**src/rtl/decoder_n_scan_if.sv**
```systemverilog
// rtl/decoder_n_scan_if.sv - select/strobe bundle between a controller and decoder_n_scan
interface decoder_n_scan_if #(
    parameter int IN_W    = 3,
    parameter int NUM_OUT = 2 ** IN_W
);
    logic                E;
    logic                mode;
    logic [IN_W-1:0]     In;
    logic [NUM_OUT-1:0]  Out;
    logic [IN_W-1:0]     Idx;
    logic                wrap;
    logic                err;

    modport master (
        output E, mode, In,
        input  Out, Idx, wrap, err
    );

    modport slave (
        input  E, mode, In,
        output Out, Idx, wrap, err
    );
endinterface

```
**src/rtl/decoder_n_scan.sv**
```systemverilog
// rtl/decoder_n_scan.sv - registered one-hot decoder with enable, DIRECT decode and autonomous SCAN strobing
module decoder_n_scan #(
    parameter int IN_W    = 3,
    parameter int NUM_OUT = 2 ** IN_W,
    parameter int DWELL   = 4,
    parameter int ACT_LOW = 0
) (
    input  logic             clk,
    input  logic             rst,
    decoder_n_scan_if.slave  bus
);
    localparam int                 DW_W       = (DWELL > 1) ? $clog2(DWELL) : 1;
    localparam logic [DW_W-1:0]    DWELL_LAST = DW_W'(DWELL - 1);
    localparam logic [IN_W-1:0]    IDX_LAST   = IN_W'(NUM_OUT - 1);
    localparam logic [IN_W:0]      NUM_OUT_W  = (IN_W + 1)'(NUM_OUT);
    localparam logic [NUM_OUT-1:0] INACTIVE   = {NUM_OUT{(ACT_LOW != 0)}};

    typedef enum logic [1:0] {
        ST_IDLE,
        ST_DIRECT,
        ST_SCAN
    } state_t;

    state_t          st;
    logic [DW_W-1:0] dwell;
    // Set while there is no scan position worth resuming (after reset or any DIRECT cycle).
    logic            fresh;

    logic [DW_W-1:0] step_dwell;
    logic [IN_W-1:0] step_idx;
    logic            step_wrap;
    logic            in_ok;

    function automatic logic [NUM_OUT-1:0] drive_line(input logic [IN_W-1:0] idx);
        logic [NUM_OUT-1:0] v;
        v = '0;
        for (int i = 0; i < NUM_OUT; i++) begin
            if (idx == IN_W'(i)) begin
                v[i] = 1'b1;
            end
        end
        return (ACT_LOW != 0) ? ~v : v;
    endfunction

    assign in_ok = ({1'b0, bus.In} < NUM_OUT_W);

    // One scan tick from the current position; also used when resuming after a pause.
    always_comb begin
        step_dwell = dwell;
        step_idx   = bus.Idx;
        step_wrap  = 1'b0;
        if (dwell == DWELL_LAST) begin
            step_dwell = '0;
            if (bus.Idx >= IDX_LAST) begin
                step_idx  = '0;
                step_wrap = 1'b1;
            end else begin
                step_idx = bus.Idx + 1'b1;
            end
        end else begin
            step_dwell = dwell + 1'b1;
        end
    end

    always_ff @(posedge clk) begin
        if (rst) begin
            st       <= ST_IDLE;
            bus.Idx  <= '0;
            dwell    <= '0;
            bus.wrap <= 1'b0;
            bus.err  <= 1'b0;
            bus.Out  <= INACTIVE;
            fresh    <= 1'b1;
        end else begin
            bus.wrap <= 1'b0;
            bus.err  <= 1'b0;
            if (!bus.E) begin
                st      <= ST_IDLE;
                bus.Out <= INACTIVE;
            end else if (!bus.mode) begin
                st      <= ST_DIRECT;
                bus.Idx <= bus.In;
                dwell   <= '0;
                fresh   <= 1'b1;
                bus.Out <= in_ok ? drive_line(bus.In) : INACTIVE;
                bus.err <= ~in_ok;
            end else begin
                st    <= ST_SCAN;
                fresh <= 1'b0;
                if (st != ST_SCAN && fresh) begin
                    bus.Idx <= '0;
                    dwell   <= '0;
                    bus.Out <= drive_line('0);
                end else begin
                    bus.Idx  <= step_idx;
                    dwell    <= step_dwell;
                    bus.wrap <= step_wrap;
                    bus.Out  <= drive_line(step_idx);
                end
            end
        end
    end
endmodule
```
**src/flat_wrapper.sv**
```systemverilog
// flat-port wrapper written by rule: the top's interface ports become plain ports
module decoder_n_scan_flat 
#(
    parameter int IN_W    = 3,
    parameter int NUM_OUT = 2 ** IN_W,
    parameter int DWELL   = 4,
    parameter int ACT_LOW = 0
)
  (clk, rst, bus_E, bus_mode, bus_In, bus_Out, bus_Idx, bus_wrap, bus_err);
  decoder_n_scan_if #(.IN_W(IN_W), .NUM_OUT(NUM_OUT)) bus_i ();
  input  logic clk;
  input  logic rst;
  input wire logic [$bits(bus_i.E)-1:0] bus_E;
  input wire logic [$bits(bus_i.mode)-1:0] bus_mode;
  input wire logic [$bits(bus_i.In)-1:0] bus_In;
  output wire logic [$bits(bus_i.Out)-1:0] bus_Out;
  output wire logic [$bits(bus_i.Idx)-1:0] bus_Idx;
  output wire logic [$bits(bus_i.wrap)-1:0] bus_wrap;
  output wire logic [$bits(bus_i.err)-1:0] bus_err;
  assign bus_i.E = bus_E;
  assign bus_i.mode = bus_mode;
  assign bus_i.In = bus_In;
  assign bus_Out = bus_i.Out;
  assign bus_Idx = bus_i.Idx;
  assign bus_wrap = bus_i.wrap;
  assign bus_err = bus_i.err;
  decoder_n_scan #(.IN_W(IN_W), .NUM_OUT(NUM_OUT), .DWELL(DWELL), .ACT_LOW(ACT_LOW)) u_core (.clk(clk), .rst(rst), .bus(bus_i));
endmodule
```
**config.mk**
```make
export PLATFORM = asap7
export DESIGN_NAME = decoder_n_scan_flat
export DESIGN_NICKNAME = d
export VERILOG_FILES = /design/src/rtl/decoder_n_scan_if.sv /design/src/rtl/decoder_n_scan.sv /design/src/flat_wrapper.sv
export SDC_FILE = /design/constraint.sdc
export NUM_CORES = 1
export LEC_CHECK = 0
export BUFFER_PORTS_ARGS = -buffer_cell BUFx2_ASAP7_75t_R
export CAP_MARGIN = 20
export CORE_MARGIN = 2
export CORE_UTILIZATION = 50
export CORNER = BC
export DETAILED_ROUTE_END_ITERATION = 10
export MAX_ROUTING_LAYER = M5
export PLACE_DENSITY = 0.75
export SYNTH_ARGS = -nofsm -noshare
export SYNTH_HDL_FRONTEND = slang
export SYNTH_SLANG_ARGS = --single-unit
```
**constraint.sdc**
```tcl
# times in ps, capacitances in fF
create_clock -name clk -period 364 [get_ports clk]
set_input_delay 0 -clock clk [delete_from_list [all_inputs] [get_ports clk]]
set_output_delay 0 -clock clk [all_outputs]
set_load 10 [all_outputs]
```
# Word-level counts from Yosys, hierarchy flattened
# Cells that the tools add are included.
[word_totals]
register_bits = 17
inputBits = 7
out_inout_bits = 13
elab_cells = 61
[op_classes]
n_addsub = 2
n_lt_le_gt_ge = 1
eq_ne = 16
mux = 28
bitwise = 3
n_reduce_logical = 5
[ops]
columns = ["cell", "n"]
rows = [
  ["== test 3 bit (second input constant)", 8],
  ["2-to-1 mux 1 bit", 18],
  ["2-to-1 mux 8 bit", 2],
  ["== test 3 x 2 -> 1 bit (second input constant)", 4],
  ["2-to-1 mux 3 bit", 4],
  ["2-to-1 mux 2 bit", 4],
  ["== test 3 x 1 -> 1 bit (second input constant)", 2],
  ["zero test 3 bit", 2],
  ["OR reduction 5 bit", 1],
  ["adder 3 x 1 -> 3 bit (second input constant)", 1],
  [">= comparator 3 bit (second input constant)", 1],
  ["NOT 1 bit", 3],
  ["adder 2 x 1 -> 2 bit (second input constant)", 1],
  ["== test 2 bit (second input constant)", 1],
  ["inequality test 2 bit (second input constant)", 1],
  ["OR reduction 2 bit", 1],
  ["logical AND 1 bit", 1],
]

# Longest topological paths before layout
# Gate-level depths: netlist of the first run.
[logic_depth]
ltp_word = 7
depth_mapped = 5
depth_no_buf = 5

# Worst setup path after synthesis of the first run
# OpenSTA, ideal clock, no wires.
[synth_timing]
path_type = "reg-to-reg"
startpoint = "register, netlist name u_core.bus.Idx[0]"
endpoint = "register, netlist name u_core.bus.Out[6]"
setup_ps = 15.0
arrival_ps = 164.4
required_time_ps = 349.0
path_slack_ps = 184.5
path_stages_with_launch = 6
path_buffers = 0
period_less_slack_ps = 179.5
cell_sequence = "DFFHQNx1 INVx1 AND4x2 OA211x2 AO32x1 AND2x2"
[synth_via]
elab_chain_len = 7
word_cells_on_any_way = 8
classes_between = "1 x add/sub; 1 x order compare; 1 x eq/ne; 5 x mux"
[synth_lines]
columns = ["element", "line", "text"]
rows = [
  ["adder 3 x 1 -> 3 bit or >= comparator 3 bit (tied branches)", "decoder_n_scan.sv:58, decoder_n_scan.sv:54", ""],
  ["2-to-1 mux 3 bit", "decoder_n_scan.sv:54", "if (bus.Idx >= IDX_LAST) begin"],
  ["2-to-1 mux 3 bit *", "decoder_n_scan.sv:52", "if (dwell == DWELL_LAST) begin"],
  ["== test 3 bit *", "decoder_n_scan.sv:38", "if (idx == IN_W'(i)) begin"],
  ["2-to-1 mux 1 bit *", "decoder_n_scan.sv:38", ""],
  ["2-to-1 mux 8 bit *", "decoder_n_scan.sv:90", "if (st != ST_SCAN && fresh) begin"],
  ["2-to-1 mux 8 bit *", "decoder_n_scan.sv:80", "end else if (!bus.mode) begin"],
]
# Mark *: on every way between the ends. The rest lies on a longest branch, timed or not.
# A chain may end at the register's enable or synchronous reset.

# Final worst setup path of the first run
[layout_timing]
startpoint = "register, netlist name u_core.bus.Idx[1]"
endpoint = "register, netlist name u_core.bus.Out[3]"
[layout_via]
elab_chain_len = 7
word_cells_on_any_way = 8
classes_between = "1 x add/sub; 1 x order compare; 1 x eq/ne; 5 x mux"
[layout_lines]
columns = ["element", "line"]
rows = [
  ["adder 3 x 1 -> 3 bit or >= comparator 3 bit (tied branches)", "decoder_n_scan.sv:58, decoder_n_scan.sv:54"],
  ["2-to-1 mux 3 bit", "decoder_n_scan.sv:54"],
  ["2-to-1 mux 3 bit *", "decoder_n_scan.sv:52"],
  ["== test 3 x 2 -> 1 bit *", "decoder_n_scan.sv:38"],
  ["2-to-1 mux 1 bit *", "decoder_n_scan.sv:38"],
  ["2-to-1 mux 8 bit *", "decoder_n_scan.sv:90"],
  ["2-to-1 mux 8 bit *", "decoder_n_scan.sv:80"],
]
# Marks and branches as above.

==> results.sh, run 1 <==
export IMPL_arrival_ps=204
export IMPL_reg2reg_to="u_core.bus.Out[3]$_SDFF_PP0_"
export IMPL_rsz0062_at_grt="false"
export IMPL_clock_skew_ps=2.76
export IMPL_clock_sinks=17
export IMPL_fp_dieH_um=8.85
export IMPL_vias=979
export IMPL_diodes=0
export IMPL_hold_path_class="primary input to flop"
export IMPL_cts_root_buf="BUFx2"
export IMPL_gr_usage_all_layers=0.0503
export IMPL_avgSynthCellArea_um2=0.123
export IMPL_crit_fanout=7
export IMPL_io_pins=20
export IMPL_crit_start="u_core.bus.Idx[1]$_SDFFE_PP0P_"
export IMPL_worst_pin_slew_ps=52.5
export IMPL_slowest_stage="DFFHQNx1"
export IMPL_rows=17
export IMPL_dpl_cell_area_um2=13.9
export IMPL_cts_hold_buf=6
export IMPL_cts_resized=0
export IMPL_yosysWarnings=1
export IMPL_cp_num_buf_inv=1
export IMPL_ir_drop_uv=3510
export IMPL_synth_area_leader_cell="DFFHQNx1"
export IMPL_synth_seq_cells=17
export IMPL_mappedNetlistNets=103
export IMPL_final_hold_viol_count=0
export IMPL_syn_cell_area_um2=11.8
export IMPL_numCtsBuffers=3
export IMPL_port_buffers=18
export IMPL_finalSetupTns_ps=0
export IMPL_pwr_density_cell_nw_per_um2=9370
export IMPL_end_kind="flop"
export IMPL_grt_max_degree=12
export IMPL_synth_top_cell_area_share=0.421
export IMPL_finalInstanceArea_um2=14.7
export IMPL_viasPerCell=6.28
export IMPL_dp_cells=146
export IMPL_maxCapViolCount=0
export IMPL_place_gp_congestion=0.538
export IMPL_drtIter0Drc=24
export IMPL_post_cts_setup_buffers=0
export IMPL_worstSetupStartpointType="flop"
export IMPL_dpl_hpwl_um=180
export IMPL_required_ps=390
export IMPL_crit_path_max_incr_delay_ps=55
export IMPL_slew_viol_final=0
export IMPL_core_um2=21.8
export IMPL_grt_pass1_vias=884
export IMPL_worst_slack_ps=186
export IMPL_fill_cells=119
export IMPL_status="finished, final reports clean"
export IMPL_postLayoutCoreUtil=0.672
export IMPL_final_common_cell="BUFx2"
export IMPL_relSlewSlack=0.836
export IMPL_avgRoutedWirePerCell_um=1.53
export IMPL_drc=0
export IMPL_syn_inst=96
export IMPL_critical_path_class="flop to flop"
export IMPL_first_pass_iters=4
export IMPL_place_ws_ps=187
export IMPL_cp_top_family="simple AND/OR/NAND/NOR gates"
export IMPL_totalPowerFinal_mw=0.137
export IMPL_final_cells=156
export IMPL_path_cells="OR4x2, XNOR2x1, INVx1, AO33x2, AND2x2"
export IMPL_post_route_period_util=0.490
export IMPL_most_common_layout_cells="BUFx2 (28), INVx1 (21), DFFHQNx1 (17)"
export IMPL_ys_types=22
export IMPL_worst_path_stages=5
export IMPL_rrSetupSlack_ps=186
export IMPL_clockBufferDepth=2
export IMPL_wirelength_um=239
export IMPL_cts_max_level=1
export IMPL_reg2regPathDepth=5
export IMPL_die_area_um2=78.3
export IMPL_synth_area_leaders="DFFHQNx1 (42%), AND2x2 (8.2%), INVx1 (7.8%)"
export IMPL_p_leak_nw=8.72
export IMPL_clk_latency_ps=33
export IMPL_grt_overflow_total=0
export IMPL_holdWs_ps=0.829
export IMPL_grt_pass1_wl_um=399
export IMPL_nets=130
export IMPL_start_util=0.539
export IMPL_fp_dieW_um=8.85
export IMPL_worstSetupEndpoint="u_core.bus.Out[3]$_SDFF_PP0_"
export IMPL_clkTransAtPathRegs_ps=22
export IMPL_ant_nets=0
export IMPL_period_needed_ps=178
export IMPL_rr_startpoint="u_core.bus.Idx[1]$_SDFFE_PP0P_"
export IMPL_syn2layout_area_growth_pct=24.5
export IMPL_cts_tree="built"
export IMPL_yosysSeqAreaShare=0.421
export IMPL_setup_violations=0
export IMPL_fmax_ghz=5.61
export IMPL_drive_gt1_frac=0.484
[cell usage after synthesis (all sizes together)]
| library cell | count |
|---|---|
| AND2 | 11 |
| TIELO | 1 |
| BUF | 2 |
| AO32 | 2 |
| XNOR2 | 1 |
| NAND2 | 3 |
| INV | 23 |
| AND5 | 1 |
| NOR2 | 1 |
| AO21 | 5 |
| AND3 | 5 |
| AO221 | 1 |
| OAI21 | 2 |
| AO33 | 6 |
| OA21 | 4 |
| DFFHQN | 17 |
| OR3 | 2 |
| AND4 | 3 |
| OA211 | 5 |
| OR4 | 1 |
[layer usage]
metal / vias to the layer above / wire [um] / global-route usage / share of wire
M3: 80 / 112 / 0.0728 / 0.47
M6: 0 / 0 / - / 0
M4: 17 / 32 / 0.0194 / 0.13
M7: - / 0 / - / 0
M5: 0 / 12 / 0.0154 / 0.050
M2: 500 / 82 / 0.0813 / 0.34
M1: 382 / - / - / -
[state kept, by name, indices dropped and copies added, names as in the netlist]
register and count:
u_core.bus.Out 8, u_core.bus.wrap 1, u_core.st 2, u_core.dwell 2
u_core.fresh 1, u_core.bus.Idx 3
[where the power goes]
part           internal [mW]  leakage (nW)  total (mW)  switching [mW]
sequential            0.0723          2.75      0.0742         0.00192
combinational         0.0106          5.80      0.0264          0.0158
clock                 0.0147         0.174      0.0367          0.0220
total                 0.0975          8.72       0.137          0.0397
[area by class of cell]
cell class	instances	area (um^2)	share of cell area
multi-input combinational	53	5.58	0.381
sequential	17	4.96	0.338
timing repair buffer	24	1.75	0.119
inverter	23	1.04	0.0706
tap	34	0.991	0.0677
clock buffer	4	0.292	0.0199
tie	1	0.0437	0.00299
[worst register-to-register path, stage delays in order (launching register included)]
cell,delay (ps)
DFFHQNx1,55
OR4x2,44
XNOR2x1,24
INVx1,12
AO33x2,22
AND2x2,14
[cells by family after synthesis]
family / after synthesis / share of synthesized area
simple gates: 27 / 0.212
buf+inv: 25 / 0.100
flops: 17 / 0.421
xor+xnor: 1 / 0.0149
compound gates: 25 / 0.248
other cells: 1 / 0.00372
[worst min path at each step]
stage          depth (start not counted)       from  slack, ps                        endpoint
3_5_place_dp                           2   bus_mode         21         u_core.st[1]$_SDFF_PP0_
5_1_grt                                3  bus_In[2]        0.2    u_core.bus.Out[6]$_SDFF_PP0_
6_report                               3  bus_In[0]        0.8  u_core.bus.Idx[0]$_SDFFE_PP0P_
3_3_place_gp                           2   bus_mode         20         u_core.st[1]$_SDFF_PP0_
4_1_cts                                3  bus_In[2]          1    u_core.bus.Out[6]$_SDFF_PP0_
2_1_floorplan                          1   bus_mode      0.008         u_core.st[1]$_SDFF_PP0_
Power figures use the tool's default switching activity.
==> inputs of run 2 (changes only) <==
--- a/config.mk
+++ b/config.mk
@@ -5,14 +5,15 @@
 export SDC_FILE = /design/constraint.sdc
 export NUM_CORES = 1
 export LEC_CHECK = 0
+export ABC_AREA = 1
 export BUFFER_PORTS_ARGS = -buffer_cell BUFx2_ASAP7_75t_R
 export CAP_MARGIN = 20
 export CORE_MARGIN = 2
-export CORE_UTILIZATION = 50
+export CORE_UTILIZATION = 49
 export CORNER = BC
 export DETAILED_ROUTE_END_ITERATION = 10
 export MAX_ROUTING_LAYER = M5
-export PLACE_DENSITY = 0.75
+export PLACE_DENSITY = 0.76
 export SYNTH_ARGS = -nofsm -noshare
 export SYNTH_HDL_FRONTEND = slang
 export SYNTH_SLANG_ARGS = --single-unit
==> constraint.sdc (replaced) <==
# times in ps, capacitances in fF
create_clock -name clk -period 160 [get_ports clk]
set_input_delay 0 -clock clk [delete_from_list [all_inputs] [get_ports clk]]
set_output_delay 0 -clock clk [all_outputs]
set_load 10 [all_outputs]
==> results.sh, run 2 <==
export IMPL_grt_pass1_vias=1004
export IMPL_mappedNetlistNets=122
export IMPL_diodes=0
export IMPL_ir_drop_uv=7320
export IMPL_fp_dieW_um=9.32
export IMPL_ant_nets=0
export IMPL_use_m4=0.0153
export IMPL_syn2layout_area_growth_pct=23.7
export IMPL_relSlewSlack=0.827
export IMPL_avgSynthCellArea_um2=0.121
export IMPL_grt_max_degree=13
export IMPL_nets=154
export IMPL_hold_path_class="primary input to flop"
export IMPL_drc=0
export IMPL_use_m3=0.0777
export IMPL_cts_max_level=1
export IMPL_worst_pin_slew_ps=55.3
export IMPL_cts_resized=0
export IMPL_slew_viol_final=0
export IMPL_clkTransAtPathRegs_ps=22
export IMPL_largest_reg_flops=8
export IMPL_post_route_period_util=0.964
export IMPL_cts_root_buf="BUFx2"
export IMPL_port_buffers=18
export IMPL_arrival_ps=180
export IMPL_worstSetupStartpointType="flop"
export IMPL_final_hold_viol_count=0
export IMPL_start_util=0.517
export IMPL_place_gp_congestion=0.537
export IMPL_io_pins=20
export IMPL_fmax_ghz=6.48
export IMPL_synth_top_cell_area_share=0.357
export IMPL_grt_busiest_layer="M3"
export IMPL_ys_async_sr_fraction=0
export IMPL_clock_sinks=17
export IMPL_regMostFlops="u_core.bus.Out"
export IMPL_synth_area_leader_cell="DFFHQNx1"
export IMPL_ys_types=25
export IMPL_yosysSeqAreaShare=0.357
export IMPL_drive_gt1_frac=0.356
export IMPL_use_m2=0.0744
export IMPL_vias=996
export IMPL_end_kind="flop"
export IMPL_drtIter0Drc=15
export IMPL_viasPerCell=5.41
export IMPL_avgRoutedWirePerCell_um=1.41
export IMPL_p_leak_nw=9.78
export IMPL_syn_inst=115
export IMPL_rows=19
export IMPL_clockBufferDepth=2
export IMPL_pwr_density_cell_nw_per_um2=18600
export IMPL_clock_skew_ps=2.04
export IMPL_synthFlopType="DFFHQNx1"
export IMPL_worst_slack_ps=5.77
export IMPL_syn_cell_area_um2=13.9
export IMPL_core_um2=26.9
export IMPL_crit_fanout=6
export IMPL_synth_seq_cells=17
export IMPL_gr_usage_all_layers=0.0500
export IMPL_wirelength_um=259
export IMPL_place_ws_ps=4.39
export IMPL_grt_pass1_wl_um=443
export IMPL_yosysMostFrequentCell="INVx1"
export IMPL_rrSetupSlack_ps=6
export IMPL_period_needed_ps=154
export IMPL_first_pass_iters=2
export IMPL_critical_path_class="flop to flop"
export IMPL_reg_top3="u_core.bus.Out (8), u_core.bus.Idx (3)"
export IMPL_setup_violations=0
export IMPL_numCtsBuffers=3
export IMPL_dpl_hpwl_um=205
export IMPL_die_area_um2=86.9
export IMPL_fill_cells=162
export IMPL_status="finished, final reports clean"
export IMPL_cts_tree="built"
export IMPL_required_ps=186
export IMPL_synth_area_leaders="DFFHQNx1 (36%), AOI21x1 (9.2%), NAND2x1 (7.6%)"
export IMPL_final_common_cell="BUFx2"
export IMPL_most_common_layout_cells="BUFx2 (32), INVx1 (21), DFFHQNx1 (17)"
export IMPL_rsz0062_at_grt="false"
export IMPL_synth_common_cells="INVx1 (21), DFFHQNx1 (17), NAND2x1 (12)"
export IMPL_grt_overflow_total=0
export IMPL_maxCapViolCount=0
export IMPL_yosysWarnings=1
export IMPL_clk_latency_ps=33
export IMPL_finalSetupTns_ps=0
export IMPL_fp_dieH_um=9.32
-- run 2: cell count changes in the layout (fill, tap and decap cells not counted), moves of 3 or more --
cell,previous run,this run
BUFx3,0,3
AND3x1,5,2
AOI21x1,0,11
AO21x1,5,1
NOR2x1,1,7
OAI21x1,2,8
OA211x2,5,0
BUFx2,28,32
OR4x1,0,7
AO33x2,6,0
NAND2x1,3,12
AND2x2,11,4
-- run 2: layout make-up --
cell class	count	area (um^2)	area share
Sequential cell	17	4.96	0.289
Clock buffer	4	0.292	0.0170
Tie cell	1	0.0437	0.00255
Timing Repair Buffer	31	2.30	0.134
Tap cell	38	1.11	0.0645
Multi-Input combinational cell	68	7.30	0.425
Inverter	25	1.17	0.0679
-- run 2: worst max-delay path, stage by stage, from the launching register on --
cell and delay [ps]:
DFFHQNx1 61, INVx3 15, AOI21x1 13, OAI21x1 9
AOI21x1 23, OA21x2 24
-- run 2: through the flow --
step	area, um^2	instances	total power [mW]	utilization	hold WS, ps
after global placement	16.2	170	0.236	0.601	21.2
after detailed placement	16.2	170	0.237	0.601	20.6
after floorplan	13.9	115	0.226	-	3.66
final	17.2	184	0.319	0.639	1.99
after CTS	17.2	184	0.319	0.639	2.26
after global routing	17.2	184	0.327	0.639	3.20
-- run 2: routing by layer --
metal  up-vias  routed length [um]
M1         426                   -
M3          39                 129
M5           0                  18
M4          16                  15
M2         515                  95
M6           0                   0
M7           -                   0
-- run 2: repair_timing --
item	4_1_cts	5_1_grt
endpoints found under the setup margin	0	0
endpoints found under the hold margin	15	0
hold buffers	10	0
setup buffers	0	0
-- run 2: kinds of logic after synthesis --
family,synth area share
other,0.00315
DFF,0.357
buffers and inverters,0.113
xor gates and xnor gates,0.0242
and+or+nand+nor,0.273
AOI/OAI and AO/OA,0.229
-- run 2: final timing paths --
path / depth (start not counted) / from / endpoint
min reg2reg: 2 / u_core.fresh$_SDFFE_PP1P_ / u_core.fresh$_SDFFE_PP1P_
min: 4 / bus_In[1] / u_core.bus.Out[4]$_SDFF_PP0_
max: 5 / u_core.bus.Idx[1]$_SDFFE_PP0P_ / u_core.bus.Idx[2]$_SDFFE_PP0P_
max reg2reg: 5 / u_core.bus.Idx[1]$_SDFFE_PP0P_ / u_core.bus.Idx[2]$_SDFFE_PP0P_
-- run 2: where the power goes --
part	switching, mW	internal, mW
logic	0.0429	0.0235
clock network	0.0504	0.0334
registers	0.00460	0.164
==> inputs of run 3 (changes only) <==
--- a/config.mk
+++ b/config.mk
@@ -8,7 +8,7 @@
 export ABC_AREA = 1
 export BUFFER_PORTS_ARGS = -buffer_cell BUFx2_ASAP7_75t_R
 export CAP_MARGIN = 20
-export CORE_MARGIN = 2
+export CORE_MARGIN = 1
 export CORE_UTILIZATION = 49
 export CORNER = BC
 export DETAILED_ROUTE_END_ITERATION = 10
==> results.sh, run 3 (synthesis results as in run 2) <==
export IMPL_hold_path_endpoint="u_core.st[0]$_SDFF_PP0_"
export IMPL_finalSetupTns_ps=0
export IMPL_dp_cells=170
export IMPL_use_m2=0.113
export IMPL_required_ps=183
export IMPL_nets=155
export IMPL_final_common_cell="BUFx2"
export IMPL_drive_gt1_frac=0.361
export IMPL_hold_depth=4
export IMPL_maxCapViolCount=0
export IMPL_port_buffers=18
export IMPL_fmax_ghz=6.62
export IMPL_reg2regPathDepth=6
export IMPL_clock_power_share=0.262
export IMPL_regMostFlops="u_core.bus.Out"
export IMPL_end_kind="flop"
export IMPL_grt_pass1_vias=1009
export IMPL_worst_pin_slew_ps=54.2
export IMPL_ir_drop_uv=7470
export IMPL_dpl_hpwl_um=184
export IMPL_post_route_period_util=0.944
export IMPL_reg_top3="u_core.bus.Out (8), u_core.bus.Idx (3)"
export IMPL_clock_skew_ps=2.58
export IMPL_largest_reg_flops=8
export IMPL_p_leak_nw=9.87
export IMPL_cts_root_buf="BUFx2"
export IMPL_cellInternalPower_mw=0.222
export IMPL_post_cts_setup_buffers=0
export IMPL_die_area_um2=53.6
export IMPL_rsz0062_at_grt="false"
export IMPL_fp_dieW_um=7.32
export IMPL_avgRoutedWirePerCell_um=1.25
export IMPL_fp_dieH_um=7.32
export IMPL_gr_usage_all_layers=0.0771
export IMPL_pwr_share_comb=0.209
export IMPL_drc=0
export IMPL_relSlewSlack=0.831
export IMPL_arrival_ps=175
export IMPL_viasPerCell=5.37
export IMPL_hold_path_class="primary input to flop"
export IMPL_crit_fanout=6
export IMPL_worstSetupStartpointType="flop"
export IMPL_most_common_layout_cells="BUFx2 (33), INVx1 (21), DFFHQNx1 (17)"
export IMPL_final_hold_viol_count=0
export IMPL_p_seq_frac=0.530
export IMPL_place_gp_congestion=0.536
export IMPL_rows=19
export IMPL_pwr_density_cell_nw_per_um2=18500
export IMPL_switching_share=0.305
export IMPL_rr_startpoint="u_core.dwell[1]$_SDFFE_PP0P_"
export IMPL_clkTransAtPathRegs_ps=22
export IMPL_critical_path_class="flop to flop"
export IMPL_grt_busiest_layer="M3"
export IMPL_io_pins=20
export IMPL_cts_resized=0
export IMPL_use_m4=0.0217
export IMPL_vias=993
export IMPL_grt_overflow_total=0
export IMPL_clock_sinks=17
export IMPL_diodes=0
export IMPL_use_m3=0.126
export IMPL_numCtsBuffers=3
export IMPL_first_pass_iters=2
export IMPL_reg2reg_to="u_core.bus.Out[5]$_SDFF_PP0_"
export IMPL_cts_tree="built"
export IMPL_syn2layout_area_growth_pct=24.3
export IMPL_wirelength_um=232
export IMPL_rrSetupSlack_ps=9
export IMPL_p_switching_mw=0.0973
export IMPL_drtIter0Drc=34
export IMPL_core_um2=27.1
export IMPL_grt_pass1_wl_um=391
export IMPL_cts_max_level=1
export IMPL_start_util=0.511
export IMPL_hold_start="bus_E"
export IMPL_setup_violations=0
export IMPL_status="finished, final reports clean"
export IMPL_period_needed_ps=151
export IMPL_slew_viol_final=0
export IMPL_clockBufferDepth=2
export IMPL_grt_max_degree=13
export IMPL_final_cells=185
export IMPL_clk_latency_ps=33
export IMPL_ant_nets=0
-- run 3: changes by cell type in the layout (fill, tap and decap cells not counted) --
cell / before / now
BUFx2: 32 / 33
-- run 3: power by group through the flow --
stage | Sequential [mW] | Combinational [mW] | Clock, mW
6_report | 0.169 | 0.0665 | 0.0834
5_1_grt | 0.169 | 0.0689 | 0.0868
4_1_cts | 0.169 | 0.0664 | 0.0836
3_5_place_dp | 0.175 | 0.0614 | 0
3_3_place_gp | 0.175 | 0.0611 | 0
2_1_floorplan | 0.175 | 0.0511 | 0
-- run 3: per-layer routing --
metal | vias to the layer above | part of all wire | wire length, um
M4 | 16 | 0.082 | 19
M1 | 427 | - | -
M6 | 0 | 0 | 0
M3 | 43 | 0.50 | 117
M5 | 0 | 0.056 | 13
M2 | 507 | 0.35 | 82
M7 | - | 0 | 0
-- run 3: worst max path at each step --
| stage | startpoint | cells past startpoint | slack [ps] | endpoint |
|---|---|---|---|---|
| floorplan | u_core.bus.Idx[0]$_SDFFE_PP0P_ | 6 | 0.8 | u_core.bus.Out[6]$_SDFF_PP0_ |
| global placement | u_core.bus.Idx[1]$_SDFFE_PP0P_ | 5 | 7 | u_core.bus.Idx[2]$_SDFFE_PP0P_ |
| detailed placement | u_core.bus.Idx[1]$_SDFFE_PP0P_ | 5 | 7 | u_core.bus.Idx[2]$_SDFFE_PP0P_ |
| CTS | u_core.bus.Idx[1]$_SDFFE_PP0P_ | 5 | 10 | u_core.bus.Idx[2]$_SDFFE_PP0P_ |
| global route | u_core.dwell[1]$_SDFFE_PP0P_ | 6 | 2 | u_core.bus.Out[6]$_SDFF_PP0_ |
| finish | u_core.dwell[1]$_SDFFE_PP0P_ | 6 | 9 | u_core.bus.Out[5]$_SDFF_PP0_ |
-- run 3: layout make-up --
type	count	area, um^2
Multi-Input combinational cell	68	7.30
Tie cell	1	0.0437
Sequential cell	17	4.96
Tap cell	38	1.11
Clock buffer	4	0.292
Timing Repair Buffer	32	2.38
Fill cell	159	9.90
Inverter	25	1.17
-- run 3: what timing repair did --
item,4_1_cts,5_1_grt
endpoints found under the setup margin,0,0
hold endpoints to repair,14,0
hold buffers,11,0
-- run 3: worst max-delay path, cell delays in order, from the launching register on --
cell and delay (ps):
DFFHQNx1 47, NOR2x2 21, INVx1 17, NAND2x1 10, AOI21x1 22, NAND2x1 12, AOI21x1 10
-- run 3: per-stage QoR --
stage	setup slack (ps)	hold WS, ps	power (mW)	area (um^2)	utilization
final	8.89	2.01	0.319	17.2	0.635
after global placement	7.17	20.9	0.236	16.2	0.595
after detailed placement	6.78	21.3	0.237	16.2	0.595
after global routing	2.38	2.19	0.325	17.2	0.635
after floorplan	0.846	3.66	0.226	13.9	-
after CTS	9.91	1.90	0.319	17.2	0.635
